--- config.mk ---
export PLATFORM = asap7
export DESIGN_NAME = serial_word_deserializer
export DESIGN_NICKNAME = d
export VERILOG_FILES = /design/src/rtl/serial_word_deserializer.sv
export SDC_FILE = /design/constraint.sdc
export NUM_CORES = 1
export LEC_CHECK = 0
export BUFFER_PORTS_ARGS = -buffer_cell BUFx2_ASAP7_75t_R
export CAP_MARGIN = 40
export CORE_MARGIN = 1.5
export CORE_UTILIZATION = 55
export CORNER = WC
export CTS_CLUSTER_SIZE = 14
export DETAILED_ROUTE_END_ITERATION = 10
export PLACE_DENSITY = 0.87
export SETUP_SLACK_MARGIN = 2.0
export SYNTH_ARGS = -nofsm -noshare
export SYNTH_HDL_FRONTEND = slang
export SYNTH_SLANG_ARGS = --single-unit
--- constraint.sdc ---
# times in ps, capacitances in fF
create_clock -name clk -period 870 [get_ports clk]
set_clock_uncertainty 10 [all_clocks]
set_input_delay 43.5 -clock clk [delete_from_list [all_inputs] [get_ports clk]]
set_output_delay 43.5 -clock clk [all_outputs]
set_load 5 [all_outputs]
--- src/rtl/serial_word_deserializer.sv ---
// Bit-serial to parallel word receiver: gathers WIDTH strobed bits into a word and
// presents it through a valid/ready output register with sticky overrun on drop.
module serial_word_deserializer #(
    parameter int  WIDTH     = 32,
    parameter bit  LSB_FIRST = 1'b1,
    localparam int CW        = $clog2(WIDTH + 1),
    localparam int IW        = $clog2(WIDTH)
) (
    input  logic             clk,
    input  logic             reset,
    input  logic             start_i,
    input  logic             d_i,
    input  logic             d_valid_i,
    output logic [WIDTH-1:0] word_out_o,
    output logic             word_valid_o,
    input  logic             word_ready_i,
    output logic             busy_o,
    output logic [CW-1:0]    bit_count_o,
    output logic             overrun_o
);

    typedef enum logic {IDLE, SHIFT} state_t;

    state_t           state_q, state_d;
    logic [WIDTH-1:0] shift_q, shift_d;
    logic [CW-1:0]    count_q, count_d;
    logic [WIDTH-1:0] word_q, word_d;
    logic             valid_q, valid_d;
    logic             overrun_q, overrun_d;

    logic             last_bit;
    logic [IW-1:0]    bit_pos;

    assign last_bit = (count_q == CW'(WIDTH - 1));
    assign bit_pos  = LSB_FIRST ? count_q[IW-1:0] : IW'(WIDTH - 1) - count_q[IW-1:0];

    always_ff @(posedge clk) begin
        if (reset) begin
            state_q   <= IDLE;
            shift_q   <= '0;
            count_q   <= '0;
            word_q    <= '0;
            valid_q   <= 1'b0;
            overrun_q <= 1'b0;
        end else begin
            // NOTE: state uses non-blocking assignments so every register samples pre-edge values.
            state_q   <= state_d;
            shift_q   <= shift_d;
            count_q   <= count_d;
            word_q    <= word_d;
            valid_q   <= valid_d;
            overrun_q <= overrun_d;
        end
    end

    always_comb begin
        state_d = state_q;
        unique case (state_q)
            IDLE:    if (start_i) state_d = SHIFT;
            SHIFT:   if (!start_i && d_valid_i && last_bit) state_d = IDLE;
            default: state_d = IDLE;
        endcase
    end

    always_comb begin
        // NOTE: every comb output gets a default first, so no path can infer a latch.
        shift_d   = shift_q;
        count_d   = count_q;
        word_d    = word_q;
        valid_d   = valid_q & ~word_ready_i;
        overrun_d = overrun_q;

        if (start_i) begin
            shift_d = '0;
            count_d = '0;
        end else if (state_q == SHIFT && d_valid_i) begin
            shift_d[bit_pos] = d_i;
            if (last_bit) begin
                count_d = '0;
                // A full word only lands if the output slot is empty or draining now.
                if (!valid_q || word_ready_i) begin
                    word_d  = shift_d;
                    valid_d = 1'b1;
                end else begin
                    overrun_d = 1'b1;
                end
            end else begin
                count_d = count_q + CW'(1);
            end
        end
    end

    assign word_out_o   = word_q;
    assign word_valid_o = valid_q;
    assign busy_o       = (state_q == SHIFT);
    assign bit_count_o  = count_q;
    assign overrun_o    = overrun_q;

endmodule

==> results of run 1 <==
-- sequential cells by signal, summed over array words and instances, names as in the netlist --
register / flops
shift_q: 32
word_out_o: 32
bit_count_o: 6
busy_o: 1
overrun_o: 1
word_valid_o: 1
-- path summary, 6_finish.rpt --
check	start	slack, ps	cells after the start	end
max	bit_count_o[2]	221	6	word_out_o[10]
min	word_ready_i	15	5	overrun_o
max reg2reg	bit_count_o[2]	221	6	word_out_o[10]
min reg2reg	overrun_o	69	1	overrun_o
-- cells in the mapped netlist --
cell and instances:
AND4x1_ASAP7_75t_R 3, OR3x1_ASAP7_75t_R 9, OR5x1_ASAP7_75t_R 7, AND2x2_ASAP7_75t_R 4, BUFx4_ASAP7_75t_R 3, OA21x2_ASAP7_75t_R 49
NOR2x1_ASAP7_75t_R 15, INVx2_ASAP7_75t_R 2, BUFx12f_ASAP7_75t_R 3, DFFHQNx1_ASAP7_75t_R 73, AOI21x1_ASAP7_75t_R 38, AND5x1_ASAP7_75t_R 4
AND3x1_ASAP7_75t_R 18, BUFx6f_ASAP7_75t_R 2, BUFx4f_ASAP7_75t_R 1, NOR3x1_ASAP7_75t_R 1, NAND2x1_ASAP7_75t_R 50, BUFx3_ASAP7_75t_R 1
AO21x1_ASAP7_75t_R 17, OR2x2_ASAP7_75t_R 9, INVx1_ASAP7_75t_R 48, BUFx2_ASAP7_75t_R 56, XNOR2x2_ASAP7_75t_R 1, OR4x1_ASAP7_75t_R 6
OA211x2_ASAP7_75t_R 31, AO221x1_ASAP7_75t_R 1
-- area by class of cell --
cell class / count / area [µm²] / share of cell area
Multi-Input combinational cell: 263 / 26.4 / 0.453
Sequential cell: 73 / 21.3 / 0.366
Timing Repair Buffer: 55 / 4.04 / 0.0694
Inverter: 50 / 2.22 / 0.0381
Clock buffer: 15 / 2.13 / 0.0366
Tap cell: 72 / 2.10 / 0.0361
Clock inverter: 1 / 0.0729 / 0.00125
-- routing by layer --
| metal | routed length, µm | track usage | up-vias |
|---|---|---|---|
| M3 | 462 | 0.135 | 225 |
| M6 | 0 | 0 | 0 |
| M1 | - | - | 1491 |
| M7 | 0 | 0 | - |
| M2 | 374 | 0.163 | 1914 |
| M4 | 95 | 0.0228 | 37 |
| M5 | 27 | 0.0207 | 0 |
-- through the flow --
stage / std cells / setup WS (ps) / cell area, µm² / hold WS, ps / util
6_report: 529 / 221 / 58.2 / 14.9 / 0.600
3_5_place_dp: 509 / 235 / 55.7 / 71.2 / 0.574
2_1_floorplan: 452 / 406 / 55.6 / 51.0 / -
4_1_cts: 529 / 225 / 58.2 / 13.1 / 0.600
5_1_grt: 529 / 200 / 58.2 / 10.2 / 0.600
3_3_place_gp: 509 / 246 / 55.7 / 68.3 / 0.574
-- report_power, final --
part | total, µW | internal (µW) | switching, µW
registers | 80.0 | 78.9 | 0.901
clock network | 63.9 | 36.5 | 27.3
logic | 10.4 | 4.07 | 5.72
-- layout by cell type (no fill, tap or decap), drive strengths merged --
cell	Yosys	layout
OR5	7	7
AND4	3	3
AND5	4	4
NOR3	1	1
BUF	66	70
INV	50	51
XNOR2	1	1
OA211	31	31
DFFHQN	73	73
NOR2	15	15
AND3	18	18
OA21	49	49
AOI21	38	38
OR4	6	6
AND2	4	4
NAND2	50	50
OR3	9	9
AO221	1	1
AO21	17	17
OR2	9	9
-- logic make-up after synthesis --
kind of cell,share of synthesized area
xor gates and xnor gates,0.00289
DFF,0.383
and+or+nand+nor,0.208
AOI/OAI and AO/OA,0.264
buffers and inverters,0.142
-- worst max-delay path, stage by stage (launching register included) --
cell and delay, ps:
DFFHQNx1_ASAP7_75t_R 161, OR3x1_ASAP7_75t_R 80, OR5x1_ASAP7_75t_R 92, OR3x1_ASAP7_75t_R 115
BUFx3_ASAP7_75t_R 95, AOI21x1_ASAP7_75t_R 28, OA21x2_ASAP7_75t_R 38
==> impl_metrics.csv, run 1 <==
group,metric,value,unit
critical_path,setup.worst_path.start_class,"flip-flop",
cts,numCtsBuffers,9,
power,cell_leakage_power,0.842,µW
power,power_per_cell_area,2650,nW/µm²
cts,h-tree-depth,3,
drt,ant_nets,0,
cts,clock_tree.buffer_depth,2,
floorplanning,floorplan.die_area,170,µm²
final_layout,fillers,492,
yosys,ys_seq_area_frac,0.383,
run,drv_cap,0,
global_routing,gr-total-overflow,0,
drt,wl,959,µm
timing,timing.final.setup_violations,0,
yosys,top_cells_by_area_synth,"DFFHQNx1_ASAP7_75t_R, OA21x2_ASAP7_75t_R, AOI21x1_ASAP7_75t_R",
global_routing,grt_max_degree,65,
drt,via_count,3667,
critical_path,worst_setup_path_end_kind,"flip-flop",
yosys,post_syn_nets,458,
timing,hold_viol_final,0,
yosys,synth-warning-count,1,
yosys,syn-mean-instance-area,0.123,µm²
cts,ctsHoldBuffers,4,
final_layout,num_antenna_cells,0,
final_layout,design.final.nets,458,
cts,clock_latency,96,ps
critical_path,timing.critical_path.arrival,712,ps
floorplanning,floorplan.initialDensity,0.572,
placement,gp_routability_congestion,0.532,
timing,tightest_slew,268,ps
drt,route.detailed.wl_per_inst,1.81,µm
placement,placement.io_buffers,46,
timing,period_minus_slack,649,ps
yosys,netlist_instances,452,
timing,grt_setup_unrepaired,"false",
placement,dp_hpwl,652,µm
global_routing,grt_pass1_wl,1.57,mm
timing,worst_relative_slew_slack,0.162,
cts,cts.clk_slew.worst_paths,56,ps
status,status,"finished, final reports clean",
cts,cts_sinks,73,
drt,drt_pre_antenna_iters,4,
timing,final.setup.tns,0,ps
floorplanning,fp-row-count,36,
yosys,ys_ff_latch,73,
drt,detail_route.drc_violations,0,
drt,first_iter_violations,98,
global_routing,grt_resource_usage_total,0.0699,
floorplanning,chipHeight,13.1,µm
yosys,post_synth_instance_area,55.6,µm²
power,ir_drop,0.00193,V
cts,cts_post_setup_buffers_inserted,0,
yosys,synthDominantAreaCellType,"DFFHQNx1_ASAP7_75t_R",
global_routing,number_of_global_route_vias_before_repair,3329,
cts,root_buffer,"BUFx2_ASAP7_75t_R",
floorplanning,die_width,13.1,µm
critical_path,path_max_fanout,20,
floorplanning,core_area,97.1,µm²
drt,route.detailed.vias_per_inst,6.93,
worst_hold_path,hold_class,"in2reg",
cts,tritoncts,"built",
timing,fmax,1540,MHz
critical_path,critical_path_required,933,ps
timing,maxSlewViolCount,0,
final_layout,area_delta_synth_final,4.80,%
floorplanning,io_pins,47,
final_layout,final_layout_size_suffix_gt1_frac,0.365,
timing,final_min_period_over_clock_period,0.745,
cts,cts.repair.resized,0,
power,design_power_total,154,µW
yosys,synthDistinctLibCells,26,
critical_path,worst-setup-path-type,"reg2reg",
yosys,synth_largest_type_area_fraction,0.383,
Power figures use the tool's default switching activity.
==> inputs of run 2 (changes only) <==
--- a/config.mk
+++ b/config.mk
@@ -8,11 +8,11 @@
 export BUFFER_PORTS_ARGS = -buffer_cell BUFx2_ASAP7_75t_R
 export CAP_MARGIN = 40
 export CORE_MARGIN = 1.5
-export CORE_UTILIZATION = 55
+export CORE_UTILIZATION = 53
 export CORNER = WC
 export CTS_CLUSTER_SIZE = 14
 export DETAILED_ROUTE_END_ITERATION = 10
-export PLACE_DENSITY = 0.87
+export PLACE_DENSITY = 0.88
 export SETUP_SLACK_MARGIN = 2.0
 export SYNTH_ARGS = -nofsm -noshare
 export SYNTH_HDL_FRONTEND = slang
==> constraint.sdc (replaced) <==
# times in ps, capacitances in fF
create_clock -name clk -period 550 [get_ports clk]
set_clock_uncertainty 10 [all_clocks]
set_input_delay 27.5 -clock clk [delete_from_list [all_inputs] [get_ports clk]]
set_output_delay 27.5 -clock clk [all_outputs]
set_load 5 [all_outputs]
==> run 2 against run 1 <==
- die area rose by 2.9%
- wire length rose by 4.1%
- largest cell class unchanged
- critical path type unchanged
- non-clock buffer count rose by 12
- first-iteration DRC count fell by 2.0%
- global-route usage barely moved
- critical path depth did not move
- clock power rose by 50%
- maximum frequency rose by 36%
==> impl_metrics.csv, run 2 (synthesized netlist as in run 1, its figures left out) <==
group,metric,value,unit
timing,fmax,2090,MHz
timing,final_min_period_over_clock_period,0.869,
timing,final.setup.tns,0,ps
drt,detail_route.drc_violations,0,
critical_path,critical_path_required,615,ps
drt,via_count,3753,
power,seqPwrFrac,0.529,
critical_path,setup.worst_path.start_class,"flip-flop",
timing,tightest_slew,260,ps
placement,dp_hpwl,683,µm
timing,timing.final.setup_violations,0,
placement,gp_routability_congestion,0.535,
cts,clock_latency,100,ps
drt,first_iter_violations,96,
power,cell_leakage_power,0.856,µW
global_routing,grt_max_degree,42,
drt,route.detailed.wl_per_inst,1.84,µm
floorplanning,chipHeight,13.2,µm
drt,drt_pre_antenna_iters,4,
cts,cts.clk_slew.worst_paths,62,ps
global_routing,grt_pass1_wl,1.65,mm
final_layout,fillers,527,
floorplanning,die_width,13.2,µm
floorplanning,core_area,102,µm²
global_routing,grt_resource_usage_total,0.0696,
timing,fin_worst_hold_slack,26.4,ps
cts,clock_tree.buffer_depth,2,
critical_path,worst-setup-path-type,"reg2reg",
timing,maxSlewViolCount,0,
critical_path,critical-path-top-cell-by-count,"OR3x1_ASAP7_75t_R",
worst_hold_path,worst_hold_path.num_cells,3,
cts,h-tree-depth,3,
power,pwr-share-comb,0.071,
power,design_power_total,239,µW
timing,period_minus_slack,478,ps
cts,cts_sinks,73,
power,power.net_switching,56.1,µW
drt,route.detailed.vias_per_inst,6.91,
cts,root_buffer,"BUFx2_ASAP7_75t_R",
critical_path,timing.critical_path.arrival,542,ps
cts,numCtsBuffers,9,
final_layout,layout_common_cells,"BUFx2_ASAP7_75t_R, DFFHQNx1_ASAP7_75t_R, NAND2x1_ASAP7_75t_R",
floorplanning,io_pins,47,
run,drv_cap,0,
critical_path,critPathMaxStageDelay,92,ps
power,pwr-share-clk,0.401,
final_layout,mostFrequentLayoutCell,"BUFx2_ASAP7_75t_R",
timing,hold_viol_final,0,
floorplanning,floorplan.initialDensity,0.545,
power,sw_frac_of_total,0.235,
drt,ant_nets,0,
placement,placement.io_buffers,46,
power,power_per_cell_area,4050,nW/µm²
floorplanning,floorplan.die_area,175,µm²
global_routing,gr-total-overflow,0,
floorplanning,fp-row-count,37,
cts,tritoncts,"built",
final_layout,area_delta_synth_final,6.22,%
critical_path,worst_setup_path_end_kind,"flip-flop",
timing,worst_relative_slew_slack,0.188,
worst_hold_path,hold_class,"in2reg",
critical_path,cp_slowest_cell,"OR5x1_ASAP7_75t_R",
global_routing,number_of_global_route_vias_before_repair,3447,
cts,cts.repair.resized,0,
final_layout,final_layout_size_suffix_gt1_frac,0.382,
critical_path,r2r.worst_path.cells,6,
status,status,"finished, final reports clean",
final_layout,design.final.nets,470,
power,cell_internal_pwr,182,µW
power,ir_drop,0.00240,V
critical_path,path_max_fanout,22,
critical_path,cp_cell_sequence,"OR3x1 -> OR5x1 -> OR3x1 -> BUFx3 -> AOI21x1 -> OA21x2",
final_layout,num_antenna_cells,0,
drt,wl,998,µm
timing,grt_setup_unrepaired,"false",
[run 2: power by group through the flow]
stage          Clock (µW)  Combinational (µW)  Sequential (µW)
5_1_grt               101                17.7              126
3_3_place_gp            0                15.6              132
3_5_place_dp            0                15.9              132
6_report             95.7                16.8              126
4_1_cts              96.5                16.6              126
2_1_floorplan           0                15.8              132
[run 2: path summary, 6_finish.rpt]
path	from	end	slack [ps]
hold / removal	reset	overrun_o	26
setup / recovery	bit_count_o[2]	word_out_o[31]	72
setup reg to reg	bit_count_o[2]	word_out_o[31]	72
hold reg to reg	overrun_o	overrun_o	68
[run 2: cell type report]
class | count | area (µm²) | share of cell area
Inverter | 50 | 2.22 | 0.0375
Clock inverter | 4 | 0.321 | 0.00543
Multi-Input combinational cell | 263 | 26.4 | 0.447
Sequential cell | 73 | 21.3 | 0.361
Tap cell | 74 | 2.16 | 0.0366
Timing Repair Buffer | 67 | 4.91 | 0.0833
Clock buffer | 12 | 1.74 | 0.0294
[run 2: timing repair]
item,in CTS,in global routing
setup buffers,0,0
endpoints found under the hold margin,5,1
hold buffers,7,1
[run 2: layer usage]
layer / up-vias / routed length [µm] / track usage
M6: 0 / 0 / 0
M7: - / 0 / 0
M2: 1987 / 383 / 0.154
M1: 1515 / - / -
M3: 210 / 496 / 0.141
M4: 41 / 88 / 0.0221
M5: 0 / 30 / 0.0218
[run 2: per-stage QoR]
| stage | setup WS, ps | cells | utilization | instance area, µm² |
|---|---|---|---|---|
| global placement | 98.8 | 519 | 0.553 | 56.4 |
| detailed placement | 87.1 | 519 | 0.553 | 56.4 |
| global route | 55.3 | 543 | 0.579 | 59.0 |
| CTS | 71.7 | 542 | 0.578 | 58.9 |
| floorplan | 86.4 | 452 | - | 55.6 |
| finish | 72.2 | 543 | 0.579 | 59.0 |
[run 2: critical path, delay by kind of cell, from the launching register on]
| family | cells | cell delay [ps] |
|---|---|---|
| simple gates | 3 | 211 |
| compound gates | 2 | 67 |
| flops | 1 | 92 |
| buf+inv | 1 | 68 |
==> inputs of run 3 (changes only) <==
--- a/config.mk
+++ b/config.mk
@@ -13,6 +13,7 @@
 export CTS_CLUSTER_SIZE = 14
 export DETAILED_ROUTE_END_ITERATION = 10
 export PLACE_DENSITY = 0.88
+export REMOVE_ABC_BUFFERS = 1
 export SETUP_SLACK_MARGIN = 2.0
 export SYNTH_ARGS = -nofsm -noshare
 export SYNTH_HDL_FRONTEND = slang
==> run 3 against run 2 <==
- power fell by 8.9%
- count of clock-buffer cells in the layout rose by 2
- worst setup slack got worse by 11 ps
- non-clock buffer count did not move
- largest power group unchanged
==> impl_metrics.csv, run 3 (synthesized netlist as in run 1, its figures left out) <==
group,metric,value,unit
global_routing,number_of_global_route_vias_before_repair,3558,
floorplanning,die_width,13.2,µm
cts,cts_sinks,73,
timing,hold_viol_final,0,
critical_path,kind_of_cell_adding_the_most_delay_to_the_critical_path,"simple AND/OR/NAND/NOR gates",
timing,final_min_period_over_clock_period,0.889,
critical_path,worst-path-buf-inv,1,
drt,wl,988,µm
cts,cts.clk_slew.worst_paths,53,ps
drt,route.detailed.vias_per_inst,6.92,
placement,post-place-ws,72.7,ps
critical_path,cp_slowest_cell,"OR5x1_ASAP7_75t_R",
cts,clock_tree.buffer_depth,2,
floorplanning,floorplan.initialDensity,0.545,
power,ir_drop,0.00183,V
critical_path,critical-path-top-cell-by-count,"OR3x1_ASAP7_75t_R",
drt,ant_nets,0,
timing,worst_relative_slew_slack,0.421,
power,cell_leakage_power,0.842,µW
run,drv_cap,0,
worst_hold_path,hold_class,"in2reg",
drt,first_iter_violations,121,
critical_path,worst-setup-path-type,"reg2reg",
global_routing,grt_resource_usage_total,0.0689,
critical_path,worst-path-stages,6,
critical_path,path_max_fanout,32,
final_layout,num_antenna_cells,0,
floorplanning,fp-row-count,37,
timing,grt_setup_unrepaired,"false",
cts,numCtsBuffers,9,
critical_path,worst_r2r_endpoint,"word_out_o[13]",
drt,via_count,3751,
critical_path,r2r.worst_path.cells,6,
final_layout,finalCoreUtilization,0.573,
critical_path,timing.critical_path.to,"word_out_o[13]",
cts,h-tree-depth,3,
placement,placement.io_buffers,46,
drt,route.m3.wl,503,µm
critical_path,critPathMaxStageDelay,93,ps
final_layout,mostFrequentLayoutCell,"BUFx2_ASAP7_75t_R",
timing,tightest_slew,185,ps
timing,timing.final.setup_violations,0,
global_routing,grt_pass1_wl,1.65,mm
cts,clock_latency,96,ps
floorplanning,io_pins,47,
critical_path,critical_path_required,612,ps
critical_path,cp_cell_sequence,"OR3x1 -> OR5x1 -> OR3x1 -> BUFx3 -> AOI21x1 -> OA21x2",
placement,dpl.cell_count,518,
global_routing,grt_max_degree,35,
final_layout,layout_common_cells,"BUFx2_ASAP7_75t_R, DFFHQNx1_ASAP7_75t_R, NAND2x1_ASAP7_75t_R",
cts,tritoncts,"built",
final_layout,final_layout_size_suffix_gt1_frac,0.380,
final_layout,area_delta_synth_final,5.22,%
floorplanning,core_area,102,µm²
final_layout,design.final.nets,470,
critical_path,timing.critical_path.arrival,551,ps
critical_path,startpoint,"bit_count_o[2]",
placement,gp_routability_congestion,0.564,
drt,detail_route.drc_violations,0,
drt,drt_pre_antenna_iters,4,
placement,dp_hpwl,680,µm
critical_path,worst_setup_path_end_kind,"flip-flop",
drt,detail_route.wirelength.m2,376,µm
cts,root_buffer,"BUFx2_ASAP7_75t_R",
global_routing,gr-total-overflow,0,
timing,fin_worst_hold_slack,10.7,ps
critical_path,timing.rr.start,"bit_count_o[2]",
critical_path,setup.worst_path.start_class,"flip-flop",
cts,cts_post_setup_buffers_inserted,0,
timing,fmax,2050,MHz
floorplanning,floorplan.die_area,175,µm²
timing,maxSlewViolCount,0,
timing,setup_ws_post_layout,61.3,ps
power,power_per_cell_area,3720,nW/µm²
critical_path,slack_of_the_worst_reg_to_reg_path,61,ps
status,status,"finished, final reports clean",
drt,route.detailed.wl_per_inst,1.82,µm
floorplanning,chipHeight,13.2,µm
final_layout,post_layout_nonfiller_instances,542,
drt,dr_wl_m4,87,µm
timing,period_minus_slack,489,ps
[run 3: cell types whose count changed in the layout (fill, tap and decap cells not counted), sizes merged]
cell | previous run | this run
INV | 54 | 51
BUF | 79 | 81
[run 3: final cells by class]
cell class,count,area (µm²)
Multi-Input combinational cell,263,26.4
Tap cell,74,2.16
Timing Repair Buffer,67,4.93
Fill cell,535,43.5
Inverter,50,2.22
Clock inverter,1,0.0729
Clock buffer,14,1.41
Sequential cell,73,21.3
[run 3: metrics by stage]
| step | area [µm²] | TNS, ps | total power (µW) |
|---|---|---|---|
| 2_1_floorplan | 49.9 | -10606 | 143 |
| 3_3_place_gp | 56.3 | 0 | 147 |
| 3_5_place_dp | 56.3 | 0 | 148 |
| 4_1_cts | 58.3 | 0 | 218 |
| 5_1_grt | 58.5 | 0 | 223 |
| 6_report | 58.5 | 0 | 218 |
[run 3: how the worst min path moves through the flow]
stage / end / slack [ps] / startpoint / cells after the start
after floorplan: overrun_o / 9 / reset / 1
after global placement: overrun_o / 64 / word_ready_i / 3
after detailed placement: overrun_o / 66 / word_ready_i / 3
after CTS: busy_o / 3 / start_i / 5
after global routing: word_out_o[28] / 9 / reset / 4
final: word_out_o[28] / 11 / reset / 4
[run 3: timing repair]
item                                    CTS  global route
endpoints found under the hold margin    12             2
gates resized for setup                   0             0
endpoints found under the setup margin    0             0
hold buffers                              7             2
[run 3: tightest hold or removal path: cells and delay by family]
| family | cells | cell delay, ps |
|---|---|---|
| compound gates | 2 | 48 |
| buf+inv | 2 | 70 |
[run 3: per-layer routing]
layer / part of all wire / GRT usage / up-vias
M1: - / - / 1514
M2: 0.38 / 0.147 / 2008
M3: 0.51 / 0.145 / 197
M4: 0.088 / 0.0267 / 32
M5: 0.020 / 0.0149 / 0
M6: 0 / 0 / 0
M7: 0 / 0 / -
[run 3: power by group]
group	switching (µW)	internal (µW)	total, µW
Combinational	9.67	6.61	16.9
Sequential	1.20	125	126
Clock	40.4	34.0	74.4
